This run uses the ASAP7 PDK with modified .lib files. The gates' delay, capacitance and power values were changed, so the results differ from those of the original ASAP7. The other PDK files (.lef, .gds, wire RC) are unchanged.

**src/rtl/hex_disp_pkg.sv**
```systemverilog
// Shared types and constants for the HEX display arbiter: segment type,
// active-low segment table, blank pattern and arbiter state encoding.
package hex_disp_pkg;

  typedef logic [6:0] seg_t;

  typedef enum logic {IDLE, HOLD} state_t;

  localparam seg_t SEG_OFF = 7'b1111111;

  // Active-low gfedcba encodings for nibbles 0..F.
  localparam seg_t SEG_LUT [16] = '{
    7'b1000000, 7'b1111001, 7'b0100100, 7'b0110000,
    7'b0011001, 7'b0010010, 7'b0000010, 7'b1111000,
    7'b0000000, 7'b0010000, 7'b0001000, 7'b0000011,
    7'b1000110, 7'b0100001, 7'b0000110, 7'b0001110
  };

endpackage

```
**src/rtl/hex_seg_decode.sv**
```systemverilog
// Combinational nibble to active-low 7-segment decoder with a blank override.
module hex_seg_decode
  import hex_disp_pkg::*;
(
  input  logic [3:0] nibble,
  input  logic       blank,
  output logic [6:0] seg
);

  assign seg = blank ? SEG_OFF : SEG_LUT[nibble];

endmodule

```
**src/rtl/hex_display_arbiter.sv**
```systemverilog
// Round-robin arbiter with minimum dwell sharing six HEX displays between requesters.
// Optional HEX_LEADING_ZERO_BLANK_EN blanks digits above the most significant non-zero nibble.
module hex_display_arbiter
  import hex_disp_pkg::*;
#(
  parameter int NUM_REQ      = 2,
  parameter int DIGITS       = 6,
  parameter int DWELL_CYCLES = 50_000_000
) (
  input  logic                        clk,
  input  logic                        reset,
  input  logic [NUM_REQ-1:0]          req,
  input  logic [NUM_REQ*4*DIGITS-1:0] value,
  output logic [NUM_REQ-1:0]          grant,
  output logic                        busy,
  output logic [DIGITS*7-1:0]         hex_out
);

  localparam int VW = 4 * DIGITS;
  localparam int PW = $clog2(NUM_REQ);
  localparam int CW = (DWELL_CYCLES > 1) ? $clog2(DWELL_CYCLES) : 1;

  localparam logic [CW-1:0]      CNT_LOAD = CW'(DWELL_CYCLES - 1);
  localparam logic [PW-1:0]      LAST_RST = PW'(NUM_REQ - 1);
  localparam logic [NUM_REQ-1:0] ONE_HOT0 = NUM_REQ'(1);

  state_t          state;
  logic [PW-1:0]   last;
  logic [CW-1:0]   cnt;
  logic [VW-1:0]   snap;
  logic            found;
  logic [PW-1:0]   pick;
  int              idx;
  logic [VW-1:0]   val_arr [NUM_REQ];

  for (genvar r = 0; r < NUM_REQ; r++) begin : g_val
    assign val_arr[r] = value[r*VW +: VW];
  end

  // Search from last+1 with wrap; in HOLD the owner (always == last) is skipped,
  // which is the offset that lands back on last.
  always_comb begin
    // NOTE: every output gets a default first so no path can infer a latch.
    found = 1'b0;
    pick  = '0;
    idx   = 0;
    for (int off = NUM_REQ; off >= 1; off--) begin
      idx = int'(last) + off;
      if (idx >= NUM_REQ) idx = idx - NUM_REQ;
      if (req[idx[PW-1:0]] && !(state == HOLD && off == NUM_REQ)) begin
        found = 1'b1;
        pick  = idx[PW-1:0];
      end
    end
  end

  always_ff @(posedge clk or posedge reset) begin
    if (reset) begin
      state <= IDLE;
      grant <= '0;
      last  <= LAST_RST;
      cnt   <= '0;
      snap  <= '0;
    end else begin
      // NOTE: non-blocking assignments keep every register update on the same edge.
      case (state)
        IDLE: begin
          if (found) begin
            state <= HOLD;
            grant <= ONE_HOT0 << pick;
            last  <= pick;
            cnt   <= CNT_LOAD;
            snap  <= val_arr[pick];
          end
        end
        HOLD: begin
          if (!req[last] || cnt == '0) begin
            if (found) begin
              grant <= ONE_HOT0 << pick;
              last  <= pick;
              cnt   <= CNT_LOAD;
              snap  <= val_arr[pick];
            end else if (!req[last]) begin
              state <= IDLE;
              grant <= '0;
            end else begin
              cnt   <= CNT_LOAD;
              snap  <= val_arr[last];
            end
          end else begin
            cnt  <= cnt - 1'b1;
            snap <= val_arr[last];
          end
        end
        default: begin
          state <= IDLE;
          grant <= '0;
        end
      endcase
    end
  end

  assign busy = |grant;

  for (genvar d = 0; d < DIGITS; d++) begin : g_digit
    logic blank;
`ifdef HEX_LEADING_ZERO_BLANK_EN
    if (d == 0) begin : g_lsd
      assign blank = (state == IDLE);
    end else begin : g_upper
      assign blank = (state == IDLE) || (snap[VW-1:4*d] == '0);
    end
`else
    assign blank = (state == IDLE);
`endif
    hex_seg_decode u_dec (
      .nibble (snap[4*d +: 4]),
      .blank  (blank),
      .seg    (hex_out[7*d +: 7])
    );
  end

endmodule

```
**config.mk**
```make
export PLATFORM = asap7
export DESIGN_NAME = hex_display_arbiter
export DESIGN_NICKNAME = d
export VERILOG_FILES = /design/src/rtl/hex_disp_pkg.sv /design/src/rtl/hex_seg_decode.sv /design/src/rtl/hex_display_arbiter.sv
export SDC_FILE = /design/constraint.sdc
export NUM_CORES = 1
export LEC_CHECK = 0
export ABC_CLOCK_PERIOD_IN_PS = 370
export BUFFER_PORTS_ARGS = -buffer_cell BUFx2_ASAP7_75t_R
export CAP_MARGIN = 20
export CORE_UTILIZATION = 55
export CORNER = TC
export DETAILED_ROUTE_END_ITERATION = 10
export PLACE_DENSITY = 0.79
export SLEW_MARGIN = 20
export SYNTH_ARGS = -nofsm -noshare
export SYNTH_HDL_FRONTEND = slang
export SYNTH_HIERARCHICAL = 1
export SYNTH_MINIMUM_KEEP_SIZE = 0
export SYNTH_SLANG_ARGS = --single-unit
export TC_NLDM_LIB_FILES = /design/modified/asap7sc7p5t_AO_RVT_TT_nldm_211120.lib /design/modified/asap7sc7p5t_INVBUF_RVT_TT_nldm_220122.lib /design/modified/asap7sc7p5t_OA_RVT_TT_nldm_211120.lib /design/modified/asap7sc7p5t_SIMPLE_RVT_TT_nldm_211120.lib /design/modified/asap7sc7p5t_SEQ_RVT_TT_nldm_220123.lib
```
**constraint.sdc**
```tcl
# times in ps, capacitances in fF
create_clock -name clk -period 370 [get_ports clk]
set_input_delay 55.5 -clock clk [delete_from_list [all_inputs] [get_ports clk]]
set_output_delay 55.5 -clock clk [all_outputs]
set_load 0.5 [all_outputs]
```
**asap7_excerpts/config.mk**
```make
# Excerpt of asap7/config.mk
# The design's config.mk overrides what is set with ?=.
export DONT_USE_CELLS          = *x1p*_ASAP7* *xp*_ASAP7*
export DONT_USE_CELLS          += SDF* ICG*
export IO_PLACER_H             ?= M4
export IO_PLACER_V             ?= M5
export MIN_ROUTING_LAYER       ?= M2
export MIN_CLK_ROUTING_LAYER   ?= M4
export MAX_ROUTING_LAYER       ?= M7
```
**asap7_excerpts/tech.lef**
```lef
# Excerpt of asap7/lef/asap7_tech_1x_201209.lef
LAYER M2
  TYPE ROUTING ;
  DIRECTION HORIZONTAL ;
  WIDTH 0.018 ;
  PITCH 0.045 0.036 ;
END M2
LAYER M3
  TYPE ROUTING ;
  DIRECTION VERTICAL ;
  PITCH 0.036 ;
  WIDTH 0.018 ;
END M3
LAYER M4
  TYPE ROUTING ;
  DIRECTION HORIZONTAL ;
  PITCH 0.048 ;
  WIDTH 0.024 ;
END M4
LAYER M5
  TYPE ROUTING ;
  DIRECTION VERTICAL ;
  PITCH 0.048 ;
  WIDTH 0.024 ;
END M5
LAYER M6
  TYPE ROUTING ;
  DIRECTION HORIZONTAL ;
  PITCH 0.064 ;
  WIDTH 0.032 ;
END M6
LAYER M7
  TYPE ROUTING ;
  DIRECTION VERTICAL ;
  PITCH 0.064 ;
  WIDTH 0.032 ;
  TYPE ROUTING ;
  DIRECTION VERTICAL ;
END M7
# Excerpt of asap7/lef/asap7sc7p5t_28_R_1x_220121a.lef
SITE asap7sc7p5t
  CLASS CORE ;
  SIZE 0.054 BY 0.270 ;
END asap7sc7p5t
```
**asap7_excerpts/setRC.tcl**
```tcl
# Excerpt of asap7/setRC.tcl
# kohm/um and fF/um, for estimates until the routed wires are extracted.
set_layer_rc -layer M2 -resistance 4.62311E-02 -capacitance 1.84542E-01
set_layer_rc -layer M3 -resistance 3.63251E-02 -capacitance 1.53955E-01
set_layer_rc -layer M4 -resistance 2.03083E-02 -capacitance 1.89434E-01
set_layer_rc -layer M5 -resistance 1.93005E-02 -capacitance 1.71593E-01
set_layer_rc -layer M6 -resistance 1.18619E-02 -capacitance 1.76146E-01
set_layer_rc -layer M7 -resistance 1.25311E-02 -capacitance 1.47030E-01
set_wire_rc -signal -resistance 3.23151E-02 -capacitance 1.73323E-01
set_wire_rc -clock -resistance 5.13971E-02 -capacitance 1.44549E-01
```
**asap7_excerpts/modified/cells.lib**
```liberty
/* modified .lib (not the original values) */
/* An excerpt, not the whole library; the values are the modified ones that the flow read. It holds,
   for a selection of cell families, the type with the most instances after synthesis of the first
   run. It also covers part of the worst setup path after synthesis of the first run. Some of that
   path's arcs have their delay table, with only the index points near the path's slews and loads.
   The other tables are samples, cut to their first index points. All files have the units and
   conditions of the first. Everything else is left out. */
/* /design/modified/asap7sc7p5t_AO_RVT_TT_nldm_211120.lib (modified) */
library (asap7sc7p5t_AO_RVT_TT_nldm_211120) {
  delay_model : table_lookup;
  capacitive_load_unit (1,ff);
  leakage_power_unit : "1pW";
  time_unit : "1ps";
  voltage_unit : "1V";
  nom_voltage : 0.7;
  lu_table_template (delay_template_7x7_x1) {
    variable_1 : input_net_transition;
    variable_2 : total_output_net_capacitance;
  }
  power_lut_template (power_template_7x7_x1) {
    variable_1 : input_transition_time;
    variable_2 : total_output_net_capacitance;
  }
  cell (AO21x1_ASAP7_75t_R) {
    area : 0.08748;
    leakage_power () {
      value : 168.653;
    }
    pin (Y) {
      direction : output;
      function : "(A1 * A2) + (B)";
      timing () {
        related_pin : "A1";
        timing_sense : positive_unate;
        timing_type : combinational;
        cell_fall (delay_template_7x7_x1) {
          index_1 ("10, 20");
          index_2 ("0.72, 1.44");
          values ( \
            "13.7595, 15.7366", \
            "15.8777, 17.8472" \
          );
        }
      }
      internal_power () {
        related_pin : "B";
        when : "(!A1 * !A2)";
        rise_power (power_template_7x7_x1) {
          index_1 ("5, 10");
          index_2 ("0.72, 1.44, 2.88");
          values ( \
            "0.0717611, 0.0746395, 0.0769959", \
            "0.0688075, 0.0715233, 0.0739664" \
          );
        }
      }
    }
    pin (A1) {
      direction : input;
      capacitance : 0.611627;
    }
    pin (A2) {
      direction : input;
      capacitance : 0.627022;
    }
    pin (B) {
      direction : input;
      capacitance : 0.627811;
    }
  }
}
/* /design/modified/asap7sc7p5t_INVBUF_RVT_TT_nldm_220122.lib (modified) */
library (asap7sc7p5t_INVBUF_RVT_TT_nldm_211120) {
  lu_table_template (delay_template_7x7_x1) {
    variable_1 : input_net_transition;
    variable_2 : total_output_net_capacitance;
  }
  cell (BUFx2_ASAP7_75t_R) {
    area : 0.0729;
    leakage_power () {
      value : 320.601;
    }
    pin (Y) {
      direction : output;
      function : "A";
      timing () {
        related_pin : "A";
        timing_sense : positive_unate;
        timing_type : combinational;
        cell_fall (delay_template_7x7_x1) {
          index_1 ("10, 20, 40");
          index_2 ("2.88, 5.76, 11.52");
          values ( \
            "13.7026, 16.808, 22.5184", \
            "15.8233, 18.8891, 24.6598", \
            "19.7187, 22.8364, 28.5698" \
          );
        }
      }
    }
    pin (A) {
      direction : input;
      capacitance : 0.673192;
    }
  }
  cell (INVx1_ASAP7_75t_R) {
    area : 0.04374;
    leakage_power () {
      value : 120.735;
    }
    pin (Y) {
      direction : output;
      function : "!A";
      timing () {
        related_pin : "A";
        timing_sense : negative_unate;
        timing_type : combinational;
        cell_fall (delay_template_7x7_x1) {
          index_1 ("160, 320");
          index_2 ("1.44, 2.88, 5.76, 11.52");
          values ( \
            "22.8044, 32.3868, 46.5217, 67.2543", \
            "29.5642, 42.7671, 62.2897, 91.0149" \
          );
        }
      }
    }
    pin (A) {
      direction : input;
      capacitance : 0.725316;
    }
  }
}
/* /design/modified/asap7sc7p5t_OA_RVT_TT_nldm_211120.lib (modified) */
library (asap7sc7p5t_OA_RVT_TT_nldm_211120) {
  lu_table_template (delay_template_7x7_x1) {
    variable_1 : input_net_transition;
    variable_2 : total_output_net_capacitance;
  }
  cell (OA211x2_ASAP7_75t_R) {
    area : 0.11664;
    leakage_power () {
      value : 378.686;
    }
    pin (Y) {
      direction : output;
      function : "(A1 * B * C) + (A2 * B * C)";
      timing () {
        related_pin : "A2";
        timing_sense : positive_unate;
        timing_type : combinational;
        cell_fall (delay_template_7x7_x1) {
          index_1 ("5, 10");
          index_2 ("1.44, 2.88");
          values ( \
            "26.193, 29.4884", \
            "27.2962, 30.5818" \
          );
        }
      }
    }
    pin (A1) {
      direction : input;
      capacitance : 0.654043;
    }
    pin (A2) {
      direction : input;
      capacitance : 0.692657;
    }
    pin (B) {
      direction : input;
      capacitance : 0.527708;
    }
    pin (C) {
      direction : input;
      capacitance : 0.541968;
    }
  }
}
/* /design/modified/asap7sc7p5t_SIMPLE_RVT_TT_nldm_211120.lib (modified) */
library (asap7sc7p5t_SIMPLE_RVT_TT_nldm_211120) {
  lu_table_template (delay_template_7x7_x1) {
    variable_1 : input_net_transition;
    variable_2 : total_output_net_capacitance;
  }
  power_lut_template (power_template_7x7_x1) {
    variable_1 : input_transition_time;
    variable_2 : total_output_net_capacitance;
  }
  cell (AND3x1_ASAP7_75t_R) {
    area : 0.08748;
    leakage_power () {
      value : 113.859;
    }
    pin (Y) {
      direction : output;
      function : "(A * B * C)";
      timing () {
        related_pin : "A";
        timing_sense : positive_unate;
        timing_type : combinational;
        cell_rise (delay_template_7x7_x1) {
          index_1 ("5, 10, 20");
          index_2 ("0.72, 1.44");
          values ( \
            "16.2084, 19.0073", \
            "17.1673, 20.0012", \
            "19.2882, 22.0407" \
          );
        }
      }
    }
    pin (A) {
      direction : input;
      capacitance : 0.607448;
    }
    pin (B) {
      direction : input;
      capacitance : 0.569605;
    }
    pin (C) {
      direction : input;
      capacitance : 0.568859;
    }
  }
  cell (MAJx2_ASAP7_75t_R) {
    area : 0.13122;
    leakage_power () {
      value : 251.7;
    }
    pin (Y) {
      direction : output;
      function : "(A * B) + (A * C) + (B * C)";
      timing () {
        related_pin : "A";
        timing_sense : positive_unate;
        timing_type : combinational;
        cell_rise (delay_template_7x7_x1) {
          index_1 ("5, 10, 20");
          index_2 ("1.44, 2.88, 5.76");
          values ( \
            "13.7381, 16.1759, 20.315", \
            "14.6733, 17.1062, 21.2452", \
            "16.7239, 19.1473, 23.2858" \
          );
        }
      }
    }
    pin (A) {
      direction : input;
      capacitance : 0.764951;
    }
    pin (B) {
      direction : input;
      capacitance : 1.44347;
    }
    pin (C) {
      direction : input;
      capacitance : 1.22753;
    }
  }
  cell (NAND2x1_ASAP7_75t_R) {
    area : 0.08748;
    leakage_power () {
      value : 154.188;
    }
    pin (Y) {
      direction : output;
      function : "(!A) + (!B)";
      timing () {
        related_pin : "A";
        timing_sense : negative_unate;
        timing_type : combinational;
        cell_rise (delay_template_7x7_x1) {
          index_1 ("5, 10");
          index_2 ("0.72, 1.44, 2.88");
          values ( \
            "6.74512, 8.67185, 12.4298", \
            "7.86013, 9.8501, 13.5955" \
          );
        }
      }
      internal_power () {
        related_pin : "B";
        rise_power (power_template_7x7_x1) {
          index_1 ("5, 10, 20");
          index_2 ("0.72, 1.44");
          values ( \
            "0.131849, 0.137093", \
            "0.126662, 0.130771", \
            "0.12153, 0.124657" \
          );
        }
      }
    }
    pin (A) {
      direction : input;
      capacitance : 1.20802;
    }
    pin (B) {
      direction : input;
      capacitance : 1.2082;
    }
  }
  cell (NOR2x2_ASAP7_75t_R) {
    area : 0.1458;
    leakage_power () {
      value : 370.925;
    }
    pin (Y) {
      direction : output;
      function : "(!A * !B)";
      timing () {
        related_pin : "A";
        timing_sense : negative_unate;
        timing_type : combinational;
        cell_rise (delay_template_7x7_x1) {
          index_1 ("5, 10, 20");
          index_2 ("1.44, 2.88, 5.76");
          values ( \
            "8.38801, 10.9606, 16.0221", \
            "9.72939, 12.3187, 17.4055", \
            "11.8453, 14.7373, 19.8626" \
          );
        }
      }
    }
    pin (A) {
      direction : input;
      capacitance : 2.22041;
    }
    pin (B) {
      direction : input;
      capacitance : 2.35845;
    }
  }
  cell (OR3x1_ASAP7_75t_R) {
    area : 0.08748;
    leakage_power () {
      value : 244.003;
    }
    pin (Y) {
      direction : output;
      function : "(A) + (B) + (C)";
      timing () {
        related_pin : "C";
        timing_sense : positive_unate;
        timing_type : combinational;
        cell_fall (delay_template_7x7_x1) {
          index_1 ("5, 10, 20, 40");
          index_2 ("0.72, 1.44");
          values ( \
            "25.7238, 29.0128", \
            "26.7481, 30.0571", \
            "28.6695, 31.974", \
            "32.0624, 35.3994" \
          );
        }
      }
    }
    pin (A) {
      direction : input;
      capacitance : 0.692066;
    }
    pin (B) {
      direction : input;
      capacitance : 0.647083;
    }
    pin (C) {
      direction : input;
      capacitance : 0.647417;
    }
  }
  cell (TIEHIx1_ASAP7_75t_R) {
    area : 0.04374;
    leakage_power () {
      value : 1.47308;
    }
    pin (H) {
      direction : output;
      function : "1";
    }
  }
  cell (XNOR2x2_ASAP7_75t_R) {
    area : 0.16038;
    leakage_power () {
      value : 283.844;
    }
    pin (Y) {
      direction : output;
      function : "(A * B) + (!A * !B)";
      timing () {
        related_pin : "A";
        timing_sense : positive_unate;
        timing_type : combinational;
        when : "B";
        cell_rise (delay_template_7x7_x1) {
          index_1 ("5, 10, 20");
          index_2 ("1.44, 2.88, 5.76");
          values ( \
            "18.0987, 21.1532, 26.3985", \
            "19.053, 22.107, 27.3535", \
            "20.911, 23.9549, 29.1819" \
          );
        }
      }
    }
    pin (A) {
      direction : input;
      capacitance : 1.18664;
    }
    pin (B) {
      direction : input;
      capacitance : 1.14722;
    }
  }
}
/* /design/modified/asap7sc7p5t_SEQ_RVT_TT_nldm_220123.lib (modified) */
library (asap7sc7p5t_SEQ_RVT_TT_nldm_220123) {
  lu_table_template (delay_template_7x7) {
    variable_1 : input_net_transition;
    variable_2 : total_output_net_capacitance;
  }
  power_lut_template (passive_power_template_7x1) {
    variable_1 : input_transition_time;
  }
  cell (DFFASRHQNx1_ASAP7_75t_R) {
    area : 0.37908;
    leakage_power () {
      value : 600.194;
    }
    pin (QN) {
      direction : output;
      function : "IQN";
      timing () {
        related_pin : "CLK";
        timing_sense : non_unate;
        timing_type : rising_edge;
        cell_rise (delay_template_7x7) {
          index_1 ("5, 10, 20");
          index_2 ("23.04, 46.08");
          values ( \
            "95.6102, 153.88", \
            "96.7168, 154.977", \
            "98.7795, 157.235" \
          );
        }
      }
    }
    pin (CLK) {
      direction : input;
      capacitance : 0.472157;
      internal_power () {
        when : "(!D * !RESETN * !SETN * !QN)";
        rise_power (passive_power_template_7x1) {
          index_1 ("5, 10, 20");
          values ( \
            "0.301726, 0.298442, 0.292928" \
          );
        }
      }
    }
    pin (D) {
      direction : input;
      capacitance : 0.572913;
    }
    pin (RESETN) {
      direction : input;
      capacitance : 0.754586;
    }
    pin (SETN) {
      direction : input;
      capacitance : 1.10104;
    }
    ff (IQN,IQNN) {
      clear : "!SETN";
      clocked_on : "CLK";
      next_state : "!D";
      preset : "!RESETN";
    }
  }
}
```
The following results are with the modified .lib, not the original.
# After elaboration in Yosys (flattened, before gate mapping)
# Memories as Yosys holds them, arrays and structs flattened.
# Cells that the tools add are included.
[totals] memories=6 input_bits=52 reg_bits=54 wordCells=110 output_inout_bits=45 mem_bits_ro=672
[mem_list] memory="(no name shown)" words=16 word_bits=7 rd=1 rd_clocked_by_memory_dff=0 write_ports=0 line_no="hex_seg_decode.sv:10" source="assign seg = blank ? SEG_OFF : SEG_LUT[nibble];"
[mem_list] memory="(no name shown)" words=16 word_bits=7 rd=1 rd_clocked_by_memory_dff=0 write_ports=0 line_no="hex_seg_decode.sv:10"
[mem_list] memory="(no name shown)" words=16 word_bits=7 rd=1 rd_clocked_by_memory_dff=0 write_ports=0 line_no="hex_seg_decode.sv:10"
[mem_list] memory="(no name shown)" words=16 word_bits=7 rd=1 rd_clocked_by_memory_dff=0 write_ports=0 line_no="hex_seg_decode.sv:10"
[mem_list] memory="(no name shown)" words=16 word_bits=7 rd=1 rd_clocked_by_memory_dff=0 write_ports=0 line_no="hex_seg_decode.sv:10"
[mem_list] memory="(no name shown)" words=16 word_bits=7 rd=1 rd_clocked_by_memory_dff=0 write_ports=0 line_no="hex_seg_decode.sv:10"
[op_classes] n_eq_ne=4 reduce_logical=8 magnitude_cmp=13 shifts=1 bitwise=9 mux=59 add_sub_neg=5
[op_table] operator="two-way mux 24 bit" count=10
[op_table] operator="two-way mux 7 bit" count=18
[op_table] operator="two-way mux 26 bit" count=4
[op_table] operator="case mux 26 bit (2 select lines)" count=1
[op_table] operator="case mux 24 bit (2 select lines)" count=1
[op_table] operator="greater-or-equal comparator 5 bit (second input constant)" count=6
[op_table] operator="NOT 4 -> 5 bit" count=6
[op_table] operator="logical NOT 26 bit" count=1
[op_table] operator="subtractor 26 x 1 -> 26 bit (second input constant)" count=1
[op_table] operator="two-way mux 1 bit" count=18
[op_table] operator="two-way mux 2 bit" count=4
[op_table] operator="greater-or-equal comparator 2 bit (second input constant)" count=3
[op_table] operator="less-than comparator 1 x 2 -> 1 bit (second input constant)" count=3
[op_table] operator="inequality test 4 bit (second input constant)" count=1
[op_table] operator="NOT 1 -> 2 bit" count=2
[op_table] operator="case mux 1 bit (2 select lines)" count=2
[op_table] operator="case mux 2 bit (2 select lines)" count=1
[op_table] operator="adder 1 x 2 -> 3 bit (second input constant)" count=1
[op_table] operator="greater-or-equal comparator 3 x 2 -> 1 bit (second input constant)" count=1
[op_table] operator="inequality test 3 bit (second input constant)" count=1
[op_table] operator="AND reduction 3 bit" count=1
[op_table] operator="adder 1 x 1 -> 2 bit (second input constant)" count=1
[op_table] operator="logical NOT 1 bit" count=2
[op_table] operator="inequality test 2 x 1 -> 1 bit (second input constant)" count=1
[op_table] operator="other kinds (8)" count=9

# Longest topological paths before layout
# Gate-level depths: netlist of the first run.
[logic_depth] depth_word=15 ltp_mapped=8

# By module
# Netlist of the first run, hierarchy kept.
[by_module_without_submodules] module="hex_display_arbiter" cells_each=405 n_inst=1 area_per_inst_um2=54.485
[by_module_without_submodules] module="hex_seg_decode at g_digit[0].u_dec ..." cells_each=36 n_inst=4 area_per_inst_um2=3.718
[by_module_without_submodules] module="hex_seg_decode at g_digit[1].u_dec ..." cells_each=39 n_inst=2 area_per_inst_um2=3.937

# Least setup slack after synthesis of the first run
# Ideal clock, no wire load.
[synth_timing] path_kind="reg2reg" startpoint="register state" endpoint="register snap[19]" synth_period_minus_slack_ps=269.7 arrival_time_ps=264.1 t_required_ps=364.4 setup_ps=5.6 setup_slack_ps=100.3 n_path_buf=1 stages_incl_launch_ff=7 cell_sequence="DFFASRHQNx1 INVx1 OA21x2 BUFx2 OR3x1 AO21x1 OA211x2"
[synth_between] elab_chain_cells=11 elab_cells_between_ends=18 classes_between="2 x eq/ne; 11 x mux; 2 x bitwise; 3 x reduce/logical"
[synth_rtl] item="start: declaration" line_no="hex_display_arbiter.sv:27" source="state_t state;"
[synth_rtl] item="start signal: assignment" line_no="hex_display_arbiter.sv:59" source="state <= IDLE;"
[synth_rtl] item="start signal: assignment" line_no="hex_display_arbiter.sv:69" source="state <= HOLD;"
[synth_rtl] item="start signal: assignment" line_no="hex_display_arbiter.sv:84" source="state <= IDLE;"
[synth_rtl] item="logical NOT 1 bit" line_no="hex_display_arbiter.sv:50" source="if (req[idx[PW-1:0]] && !(state == HOLD && off == NUM_REQ)) begin"
[synth_rtl] item="logical AND 1 bit" line_no="hex_display_arbiter.sv:50"
[synth_rtl] item="two-way mux 1 bit (2 in series)" line_no="hex_display_arbiter.sv:50"
[synth_rtl] item="NOT 1 -> 2 bit (not written as such)" line_no="hex_display_arbiter.sv:73, hex_display_arbiter.sv:82"
[synth_rtl] item="two-way mux 24 bit (not written as such) (3 in series)" line_no="hex_display_arbiter.sv:73, hex_display_arbiter.sv:82"
[synth_rtl] item="two-way mux 24 bit" line_no="hex_display_arbiter.sv:78" source="if (found) begin"
[synth_rtl] item="two-way mux 24 bit" line_no="hex_display_arbiter.sv:77" source="if (!req[last] || cnt == '0) begin"
[synth_rtl] item="case mux 24 bit (2 select lines)" line_no="hex_display_arbiter.sv:66" source="case (state)"
[synth_rtl] item="end signal: assignment" line_no="hex_display_arbiter.sv:73" source="snap <= val_arr[pick];"
[synth_rtl] item="end signal: assignment" line_no="hex_display_arbiter.sv:82" source="snap <= val_arr[pick];"
[synth_rtl] item="end signal: assignment" line_no="hex_display_arbiter.sv:88" source="snap <= val_arr[last];"
[synth_rtl] item="end: declaration" line_no="hex_display_arbiter.sv:30" source="logic [VW-1:0] snap;"
# Several ways; a longest one is shown, not always the timed one. The select of a mux whose other input is x is not followed.
# A chain may end at the register's enable or synchronous reset.

# Worst setup path in the final report of the first run
[layout_timing] startpoint="register last" endpoint="register snap[20]"
[layout_between] elab_chain_cells=15 elab_cells_between_ends=37 classes_between="4 x add/sub; 2 x order compare; 2 x eq/ne; 23 x mux; 2 x bitwise; 4 x reduce/logical"
[layout_rtl] item="start: declaration" line_no="hex_display_arbiter.sv:28" source="logic [PW-1:0] last;"
[layout_rtl] item="start signal: assignment" line_no="hex_display_arbiter.sv:71" source="last <= pick;"
[layout_rtl] item="start signal: assignment" line_no="hex_display_arbiter.sv:80" source="last <= pick;"
[layout_rtl] item="adder 1 x 2 -> 3 bit" line_no="hex_display_arbiter.sv:48" source="idx = int'(last) + off;"
[layout_rtl] item="greater-or-equal comparator 3 x 2 -> 1 bit or subtractor 1 bit (tied branches)" line_no="hex_display_arbiter.sv:49" source="if (idx >= NUM_REQ) idx = idx - NUM_REQ;"
[layout_rtl] item="two-way mux 1 bit" line_no="hex_display_arbiter.sv:49"
[layout_rtl] item="two-way mux 1 bit (not written as such) (2 in series)" line_no="hex_display_arbiter.sv:50"
[layout_rtl] item="logical AND 1 bit" line_no="hex_display_arbiter.sv:50"
[layout_rtl] item="two-way mux 1 bit (2 in series)" line_no="hex_display_arbiter.sv:50"
[layout_rtl] item="NOT 1 -> 2 bit (not written as such)" line_no="hex_display_arbiter.sv:73, hex_display_arbiter.sv:82"
[layout_rtl] item="two-way mux 24 bit (not written as such) (3 in series)" line_no="hex_display_arbiter.sv:73, hex_display_arbiter.sv:82"
[layout_rtl] item="two-way mux 24 bit" line_no="hex_display_arbiter.sv:78"
[layout_rtl] item="two-way mux 24 bit" line_no="hex_display_arbiter.sv:77"
[layout_rtl] item="case mux 24 bit (2 select lines)" line_no="hex_display_arbiter.sv:66"
# Several ways; a longest one is shown, not always the timed one. The select of a mux whose other input is x is not followed.

# Use of the excerpt's cells after synthesis of the first run
[synth_cells_by_type] cell="AO21x1" count=92 area_um2=8.048
[synth_cells_by_type] cell="NAND2x1" count=57 area_um2=4.986
[synth_cells_by_type] cell="DFFASRHQNx1" count=54 area_um2=20.470
[synth_cells_by_type] cell="INVx1" count=51 area_um2=2.231
[synth_cells_by_type] cell="AND3x1" count=40 area_um2=3.499
[synth_cells_by_type] cell="OR3x1" count=36 area_um2=3.149
[synth_cells_by_type] cell="OA211x2" count=31 area_um2=3.616
[synth_cells_by_type] cell="BUFx2" count=31 area_um2=2.260
[synth_cells_by_type] cell="XNOR2x2" count=11 area_um2=1.764
[synth_cells_by_type] cell="NOR2x2" count=6 area_um2=0.875
[synth_cells_by_type] cell="MAJx2" count=6 area_um2=0.787
[synth_cells_by_type] cell="TIEHIx1" count=1 area_um2=0.044
[synth_cells_by_type] cell="other types (29)" count=211 area_um2=25.500
[synth_cells_by_type] cell="total" count=627 area_um2=77.230

# Worst setup path after synthesis of the first run, arc by arc
# Ideal clock, no wire load.
[synth_launch] path_kind="reg2reg" launch_clock_arrival_ps=0.0
[synth_path_arcs] cell="DFFASRHQNx1" pins="CLK -> QN" edge_in_out="rise -> rise" in_slew_ps=0.0 load_cap_fF=29.83 arc_delay_ps=111.7
[synth_path_arcs] cell="INVx1" pins="A -> Y" edge_in_out="rise -> fall" in_slew_ps=171.2 load_cap_fF=3.49 arc_delay_ps=36.2
[synth_path_arcs] cell="OA21x2" pins="A1 -> Y" edge_in_out="fall -> fall" in_slew_ps=42.5 load_cap_fF=3.94 arc_delay_ps=31.8
[synth_path_arcs] cell="BUFx2" pins="A -> Y" edge_in_out="fall -> fall" in_slew_ps=16.7 load_cap_fF=6.47 arc_delay_ps=18.9
[synth_path_arcs] cell="OR3x1" pins="C -> Y" edge_in_out="fall -> fall" in_slew_ps=15.4 load_cap_fF=0.60 arc_delay_ps=27.2
[synth_path_arcs] cell="AO21x1" pins="A1 -> Y" edge_in_out="fall -> fall" in_slew_ps=10.6 load_cap_fF=0.69 arc_delay_ps=13.8
[synth_path_arcs] cell="OA211x2" pins="A2 -> Y" edge_in_out="fall -> fall" in_slew_ps=6.3 load_cap_fF=0.57 arc_delay_ps=24.5
[synth_capture] arrival_time_ps=264.1 t_required_ps=364.4 setup_slack_ps=100.3

The following results are with the modified .lib, not the original.
==> results.md, run 1 <==
* Most frequent cells in the layout: 97 x BUFx2, 92 x AO21x1, 57 x NAND2x1, 54 x DFFASRHQNx1, 54 x TIEHIx1
* DRT Wirelength at 1.63 mm
* DR iter-0 viols at 190
* Max capacitance violation total at 0
* Final min period at 290 ps
* # diodes at 0
* CTS Root Cell: BUFx4
* Io pins at 97
* H-tree depth at 2
* Setup Skew at 3.63 ps
* Vias per cell at 7.74
* WP data arrival at 313 ps
* Sequential area share after synthesis at 0.265
* TNS Setup at 0 ps
* FFs w/ async S/R, synth at 1.00
* Reg clk slew, reported paths at 18 ps
* Commonest non-fill, non-tap cell in the layout: BUFx2
* Cell Area, Synth at 77.2 µm²
* Post-CTS sizing at 0
* Worst setup SP type: flip-flop
* Core Rows at 43
* Pwr Density at 14300 mW/mm²
* Later-pin clock latency in the skew report at 36 ps
* Buffers & Inverters on Critical Path at 1
* Hold crit path type: input port to asynchronous set/reset pin
* Post-DP HPWL at 1.17 mm
* CP Capture Type: flip-flop
* Crit Path Max Fanout at 28
* Final slew viol count at 0
* Predominant post-synthesis flop cell: DFFASRHQNx1
* Overflow after GRT at 0
* Slowest CP cell: DFFASRHQNx1
* Nets at 788
* DRC at 0
* Final hold slack at 39.6 ps
* Post-DRT Antenna Nets at 0
* Initial Util at 0.565
* Die area at 192 µm²
* #FFs+latches synth at 54
* Total power draw at 1220 µW
* Largest net degree at the start of global routing at 75
* Layout cell share with drive strength beyond 1 at 0.334
* Vias in the first global route at 5781
* CTS tree: built
* Final core utilization at 0.624
* CTS Buffer Depth at 2
* Max stage delay on crit path at 69 ps
* Pleak at 0.108 µW
* Vert. Die Dim at 13.8 µm
* Total track usage at 0.0999
* Syn_area_per_cell at 0.123 µm²
* Yosys warns at 38
* Worst EP required at 393 ps
* Crit-path cells: INVx2, AO21x1, OR2x2, NAND2x2, OA211x2
* Top Family by Delay on Critical Path: simple AND/OR/NAND/NOR gates
* Drt pass-1 iters at 4
* Clock sink count at 54
* Fmax at 3450 MHz
* Synth-to-layout area growth at 10.4%
* Core area at 137 µm²
* # fillers at 742
* Period Utilization, post-route at 0.783
* Cell count after synthesis at 627
* PnR worst setup slack at 80.2 ps
* RSZ-0062 raised after global routing: no
* Via count at 6367
* Peak supply drop at 0.00422 V
* Normalized max-slew margin at 0.319
* Setup WS pre-CTS at 87.5 ps
* Status: finished clean
* Placer Congestion at 0.557
* Global-route wire length before repair at 2.64 mm
* Wire length per cell at 1.98 µm
* Library cells used by synthesis at 41
* Post-CTS Setup Repair Bufs at 0
* Worst slew pin tran at 218 ps
* Die width at 13.8 µm
* Post-CTS Hold Fix Bufs at 0
* Port bufs at 96
* Clock buffer count from CTS at 5
* Final Hold Vio Count at 0
* Final Setup Violations at 0
* Crit Path Category: flip-flop to flip-flop
[layout make-up]
type	instances	area (µm²)	area share
Inverter	64	3.22	0.0378
Timing Repair Buffer	102	7.58	0.0889
Clock buffer	6	0.583	0.00684
Sequential cell	54	20.5	0.240
Clock inverter	2	0.146	0.00171
Tie cell	54	2.36	0.0277
Multi-Input combinational cell	455	48.4	0.568
Tap cell	86	2.51	0.0294
[Yosys cell counts (3+ instances only)]
library cell	count	area share
AND2x2	31	0.035
AND2x4	6	0.011
AND3x1	40	0.045
AND4x1	24	0.032
AND5x1	3	0.0045
AO211x2	3	0.0091
AO21x1	92	0.10
AO221x1	42	0.079
AOI21x1	6	0.0091
BUFx2	31	0.029
BUFx3	6	0.0068
BUFx6f	15	0.028
DFFASRHQNx1	54	0.27
INVx1	51	0.029
INVx2	5	0.0038
INVx3	4	0.0038
INVx5	4	0.0053
MAJx2	6	0.010
NAND2x1	57	0.065
NOR2x1	6	0.0068
NOR2x2	6	0.011
OA211x2	31	0.047
OA21x2	8	0.011
OAI21x1	5	0.0076
OR2x2	3	0.0034
OR3x1	36	0.041
OR4x1	12	0.016
OR5x1	4	0.0060
XNOR2x2	11	0.023
XOR2x2	10	0.021
[sequential cells by signal, summed over array words and instances (netlist names)]
register / cells
cnt: 26
snap: 24
grant: 2
last: 1
state: 1
[metal layers]
metal	vias up	GRT usage	wire length (µm)
M7	-	0	0
M6	0	0	0
M5	0	0.0270	56
M4	71	0.0174	168
M3	476	0.219	851
M2	3390	0.220	555
M1	2430	-	-
[logic make-up (layout without fill, tap and decap cells)]
family,after synthesis,in the layout,synth area share
AOI/OAI and AO/OA,194,194,0.282
other,1,54,0.000566
and+or+nand+nor,234,234,0.291
buffers and inverters,117,174,0.108
DFF,54,54,0.265
xor gates and xnor gates,21,21,0.0436
adders and majority gates,6,6,0.0102
[power by group]
part	switching (µW)	leakage (µW)	total, µW	internal [µW]
combinational	511	0.0856	834	323
clock	57.8	0.00193	79.1	21.3
sequential	52.5	0.0208	306	254
[through the flow]
stage | area, µm² | instances
2_1_floorplan | 79.5 | 680
3_3_place_gp | 84.5 | 815
3_5_place_dp | 84.5 | 815
4_1_cts | 85.3 | 823
5_1_grt | 85.3 | 823
6_report | 85.3 | 823
[worst paths after layout]
check                              from        to  slack, ps  cells past startpoint
worst min-delay path              reset   snap[4]         40                      3
min in group clk                 req[0]  grant[0]         43                      3
worst min register to register  cnt[25]   cnt[25]         44                      2
max in group asynchronous         reset      last        299                      3
worst max-delay path               last  snap[20]         80                      5
worst max register to register     last  snap[20]         80                      5
[worst register-to-register path, stage delays in order (launching register included)]
cell,delay (ps)
DFFASRHQNx1,69
INVx2,44
AO21x1,24
OR2x2,54
NAND2x2,52
OA211x2,36
No activity file was read; power rests on OpenSTA's default activity.
==> run 2, diff against run 1 <==
--- a/config.mk
+++ b/config.mk
@@ -5,7 +5,7 @@
 export SDC_FILE = /design/constraint.sdc
 export NUM_CORES = 1
 export LEC_CHECK = 0
-export ABC_CLOCK_PERIOD_IN_PS = 370
+export ABC_CLOCK_PERIOD_IN_PS = 270
 export BUFFER_PORTS_ARGS = -buffer_cell BUFx2_ASAP7_75t_R
 export CAP_MARGIN = 20
 export CORE_UTILIZATION = 55
==> constraint.sdc (replaced) <==
# times in ps, capacitances in fF
create_clock -name clk -period 270 [get_ports clk]
set_input_delay 40.5 -clock clk [delete_from_list [all_inputs] [get_ports clk]]
set_output_delay 40.5 -clock clk [all_outputs]
set_load 0.5 [all_outputs]
The following results are with the modified .lib, not the original.
==> results.md, run 2 (synthesis results as in run 1) <==
* Status: finished clean
* R2R Setup Slk at 20 ps
* Die width at 13.8 µm
* WP data arrival at 212 ps
* Crit-path cells: INVx1, INVx5, AND2x4, AND3x1, OR4x1, BUFx2
* Vias per cell at 7.82
* Pleak at 0.112 µW
* Normalized max-slew margin at 0.722
* Clock sink count at 54
* Post-DP HPWL at 1.20 mm
* Post-DRT Antenna Nets at 0
* Finished Layout Cells at 829
* Max capacitance violation total at 0
* Placed insts at 821
* Later-pin clock latency in the skew report at 35 ps
* Slowest CP cell: DFFASRHQNx1
* Port bufs at 96
* Gr busiest metal: M2
* Commonest non-fill, non-tap cell in the layout: BUFx2
* # diodes at 0
* Largest Register: cnt
* Via count at 6485
* DR iter-0 viols at 275
* GR Util M4 at 0.0156
* Core area at 137 µm²
* Worst slew pin tran at 88.9 ps
* Crit Path Max Fanout at 9
* Worst reg-to-reg path cell count at 6
* Layout cell share with drive strength beyond 1 at 0.339
* Post-CTS Hold Fix Bufs at 0
* Placer Congestion at 0.563
* Pwr Density at 19500 mW/mm²
* M3 Use GR at 0.217
* Largest registers: cnt x26, snap x24, grant x2
* M2 WL at 550 µm
* CP Capture Type: output port
* Wire length on M3 at 844 µm
* Largest net degree at the start of global routing at 75
* CTS Root Cell: BUFx4
* TNS Setup at 0 ps
* Final min period at 253 ps
* Vert. Die Dim at 13.8 µm
* DRC at 0
* Worst EP required at 230 ps
* Most frequent cells in the layout: 96 x BUFx2, 92 x AO21x1, 57 x NAND2x1, 54 x DFFASRHQNx1, 54 x TIEHIx1
* RR Startpoint: cnt[5]
* Hold crit path type: input port to asynchronous set/reset pin
* H-tree depth at 2
* Initial Util at 0.565
* RSZ-0062 raised after global routing: no
* Peak supply drop at 0.00527 V
* M4 WL at 175 µm
* Post-CTS Setup Repair Bufs at 0
* Worst setup SP type: flip-flop
* RR Endpoint: cnt[7]
* Setup Skew at 3.11 ps
* Fmax at 3960 MHz
* Max FFs per register at 26
* Clock buffer count from CTS at 5
* Synth-to-layout area growth at 11.8%
* Io pins at 97
* Crit Path Category: flip-flop to output port
* Final slew viol count at 0
* Final Setup Violations at 0
* CTS tree: built
* Drt pass-1 iters at 4
* Vias in the first global route at 5894
* DRT Wirelength at 1.63 mm
* Max stage delay on crit path at 43 ps
* Core Rows at 43
* Reg clk slew, reported paths at 19 ps
* Global-route wire length before repair at 2.67 mm
* Post-CTS sizing at 0
* GR Layer Usage M2 at 0.231
* Overflow after GRT at 0
* CTS Buffer Depth at 2
* Total track usage at 0.101
* Period Utilization, post-route at 0.936
* Wire length per cell at 1.97 µm
* Nets at 795
* Die area at 192 µm²
* Final Hold Vio Count at 0
[run 2: cell types whose count changed in the layout (fill, tap and decap cells not counted), sizes merged]
cell | before | now
INV | 66 | 65
BUF | 108 | 115
[run 2: worst max-delay path by stage]
stage / startpoint / to / slack [ps] / depth (start not counted)
4_1_cts: snap[21] / hex_out[35] / 19 / 6
3_3_place_gp: cnt[5] / cnt[22] / 34 / 6
5_1_grt: snap[21] / hex_out[35] / 11 / 6
3_5_place_dp: cnt[5] / cnt[3] / 30 / 6
6_report: snap[17] / hex_out[28] / 17 / 6
2_1_floorplan: state / snap[19] / 0.3 / 6
[run 2: critical path: cells and delay by family, from the launching register on]
kind	cells	cell delay, ps
buf+inv	3	69
flops	1	43
simple gates	3	62
[run 2: where the power goes]
group          leakage (µW)  internal, µW  switching [µW]  total, µW
registers            0.0208           348            63.6        412
clock network       0.00214          34.5            75.8        110
logic                0.0895           450             709       1160
[run 2: through the flow]
step	cell area (µm²)	setup slack (ps)	hold WS [ps]	power, µW	util
after detailed placement	85.1	29.9	44.2	1570	0.623
after global placement	85.1	33.8	44.5	1550	0.623
final	86.3	17.2	27.1	1680	0.632
after CTS	85.9	18.9	27.8	1680	0.628
after floorplan	79.5	0.300	41.9	1440	-
after global routing	86.3	11.3	28.2	1750	0.632
[run 2: final cells by class]
type	instances	area, µm²
fill	768	50.3
multi-input combinational	455	48.4
sequential	54	20.5
timing repair buffer	109	8.60
inverter	64	3.22
tap	86	2.51
tie	54	2.36
clock buffer	6	0.685
clock inverter	1	0.0729
[run 2: metal layers]
metal,part of all wire,vias up
M1,-,2443
M2,0.34,3500
M3,0.52,471
M4,0.11,71
M5,0.037,0
M6,0,0
M7,0,-
==> run 3, diff against run 2 <==
--- a/config.mk
+++ b/config.mk
@@ -6,12 +6,13 @@
 export NUM_CORES = 1
 export LEC_CHECK = 0
 export ABC_CLOCK_PERIOD_IN_PS = 270
-export BUFFER_PORTS_ARGS = -buffer_cell BUFx2_ASAP7_75t_R
 export CAP_MARGIN = 20
 export CORE_UTILIZATION = 55
 export CORNER = TC
 export DETAILED_ROUTE_END_ITERATION = 10
-export PLACE_DENSITY = 0.79
+export DONT_BUFFER_PORTS = 1
+export GPL_ROUTABILITY_DRIVEN = 0
+export PLACE_DENSITY = 0.73
 export SLEW_MARGIN = 20
 export SYNTH_ARGS = -nofsm -noshare
 export SYNTH_HDL_FRONTEND = slang
The following results are with the modified .lib, not the original.
==> results.md, run 3 (synthesis results as in run 1) <==
* Nets at 697
* Post-DP HPWL at 1.14 mm
* Post-DRT Antenna Nets at 0
* Crit path capture: hex_out[35]
* Drt pass-1 iters at 5
* Die width at 13.8 µm
* Largest Register: cnt
* Via count at 5997
* Clock buffer count from CTS at 5
* Worst slew pin tran at 166 ps
* Post-CTS Setup Repair Bufs at 0
* Io pins at 97
* Setup Skew at 3.39 ps
* Peak supply drop at 0.00530 V
* CTS tree: built
* R2R Setup Slk at 39 ps
* Reg clk slew, reported paths at 19 ps
* Slowest CP cell: DFFASRHQNx1
* Die area at 192 µm²
* Largest net degree at the start of global routing at 75
* Post-CTS Hold Fix Bufs at 0
* Final Setup Violations at 0
* # diodes at 0
* Register area at 20.5 µm²
* Top Family by Delay on Critical Path: simple AND/OR/NAND/NOR gates
* Worst EP required at 230 ps
* Final core utilization at 0.577
* Crit-path cells: INVx1, INVx5, AND2x4, AND3x1, OR4x1
* Final Hold Vio Count at 0
* Vias per cell at 8.19
* TNS Setup at 0 ps
* Synth-to-layout area growth at 2.17%
* DRC at 0
* Max capacitance violation total at 0
* Final Instance Area at 78.9 µm²
* CP Capture Type: output port
* Commonest non-fill, non-tap cell in the layout: AO21x1
* Max stage delay on crit path at 45 ps
* Levels on crit path at 5
* Vert. Die Dim at 13.8 µm
* Pwr Density at 19800 mW/mm²
* Final slew viol count at 0
* Wire length per cell at 2.20 µm
* Final min period at 246 ps
* Layout cell share with drive strength beyond 1 at 0.240
* Fmax at 4070 MHz
* CTS Buffer Depth at 2
* Port bufs at 0
* Clock sink count at 54
* Later-pin clock latency in the skew report at 37 ps
* Crit Path Category: flip-flop to output port
* Hold path cells at 2
* Core Rows at 43
* Core area at 137 µm²
* Overflow after GRT at 0
* Normalized max-slew margin at 0.480
* DRT Wirelength at 1.61 mm
* H-tree depth at 2
* CTS Root Cell: BUFx4
* Vias in the first global route at 5267
* Worst reg-to-reg path cell count at 6
* Post-CTS sizing at 0
* Pleak at 0.0950 µW
* Worst setup SP type: flip-flop
* Status: finished clean
* RR Endpoint: snap[16]
* Total track usage at 0.0986
* Crit Path Max Fanout at 9
* Most frequent cells in the layout: 92 x AO21x1, 57 x NAND2x1, 54 x DFFASRHQNx1, 54 x TIEHIx1, 51 x INVx1
* Initial Util at 0.565
* Global-route wire length before repair at 2.54 mm
* Largest registers: cnt x26, snap x24, grant x2
* Multi-input logic area at 48.4 µm²
* Period Utilization, post-route at 0.910
* RR Startpoint: cnt[0]
* Max FFs per register at 26
* # fillers at 739
* Placed Area at 78.2 µm²
* RSZ-0062 raised after global routing: no
* WP data arrival at 205 ps
* Crit path from: snap[21]
* Buffers & Inverters on Critical Path at 2
* Hold crit path type: input port to flip-flop
* DR iter-0 viols at 339
run 3: worst min-delay path by stage:
stage	startpoint	end	slack (ps)
4_1_cts	req[0]	grant[0]	8
5_1_grt	req[0]	grant[0]	10
3_3_place_gp	cnt[25]	cnt[25]	43
2_1_floorplan	cnt[25]	cnt[25]	42
3_5_place_dp	cnt[25]	cnt[25]	44
6_report	req[0]	grant[0]	9
run 3: cell type report:
| type | count | share of cell area |
|---|---|---|
| clock buffer | 5 | 0.00647 |
| clock inverter | 3 | 0.00296 |
| inverter | 64 | 0.0408 |
| multi-input combinational | 455 | 0.613 |
| sequential | 54 | 0.259 |
| tap | 86 | 0.0318 |
| tie | 54 | 0.0299 |
| timing repair buffer | 11 | 0.0152 |
run 3: metal layers:
layer  track usage  wire length [µm]
M2           0.218               539
M3           0.186               749
M4          0.0359               200
M5          0.0469               121
M6               0                 0
M7               0                 0
run 3: report_power, final:
| part | leakage [µW] | internal, µW | switching [µW] |
|---|---|---|---|
| combinational | 0.0722 | 372 | 661 |
| clock | 0.00201 | 27.8 | 85.0 |
| sequential | 0.0208 | 348 | 68.0 |
run 3: worst register-to-register path, stage delays in order (launching register included):
cell and delay (ps):
DFFASRHQNx1 49, AND4x1 35, AND5x2 37, AO211x2 34, BUFx3 23, AO221x1 21
OA211x2 22
run 3: stage by stage:
| step | cells | hold slack [ps] | total power (µW) | worst slack (ps) |
|---|---|---|---|---|
| 2_1_floorplan | 680 | 41.9 | 1440 | 0.300 |
| 3_5_place_dp | 724 | 44.0 | 1450 | 43.7 |
| 4_1_cts | 732 | 8.43 | 1560 | 25.0 |
| 3_3_place_gp | 724 | 43.0 | 1430 | 45.5 |
| 5_1_grt | 732 | 9.73 | 1630 | 18.9 |
| 6_report | 732 | 8.79 | 1560 | 24.3 |
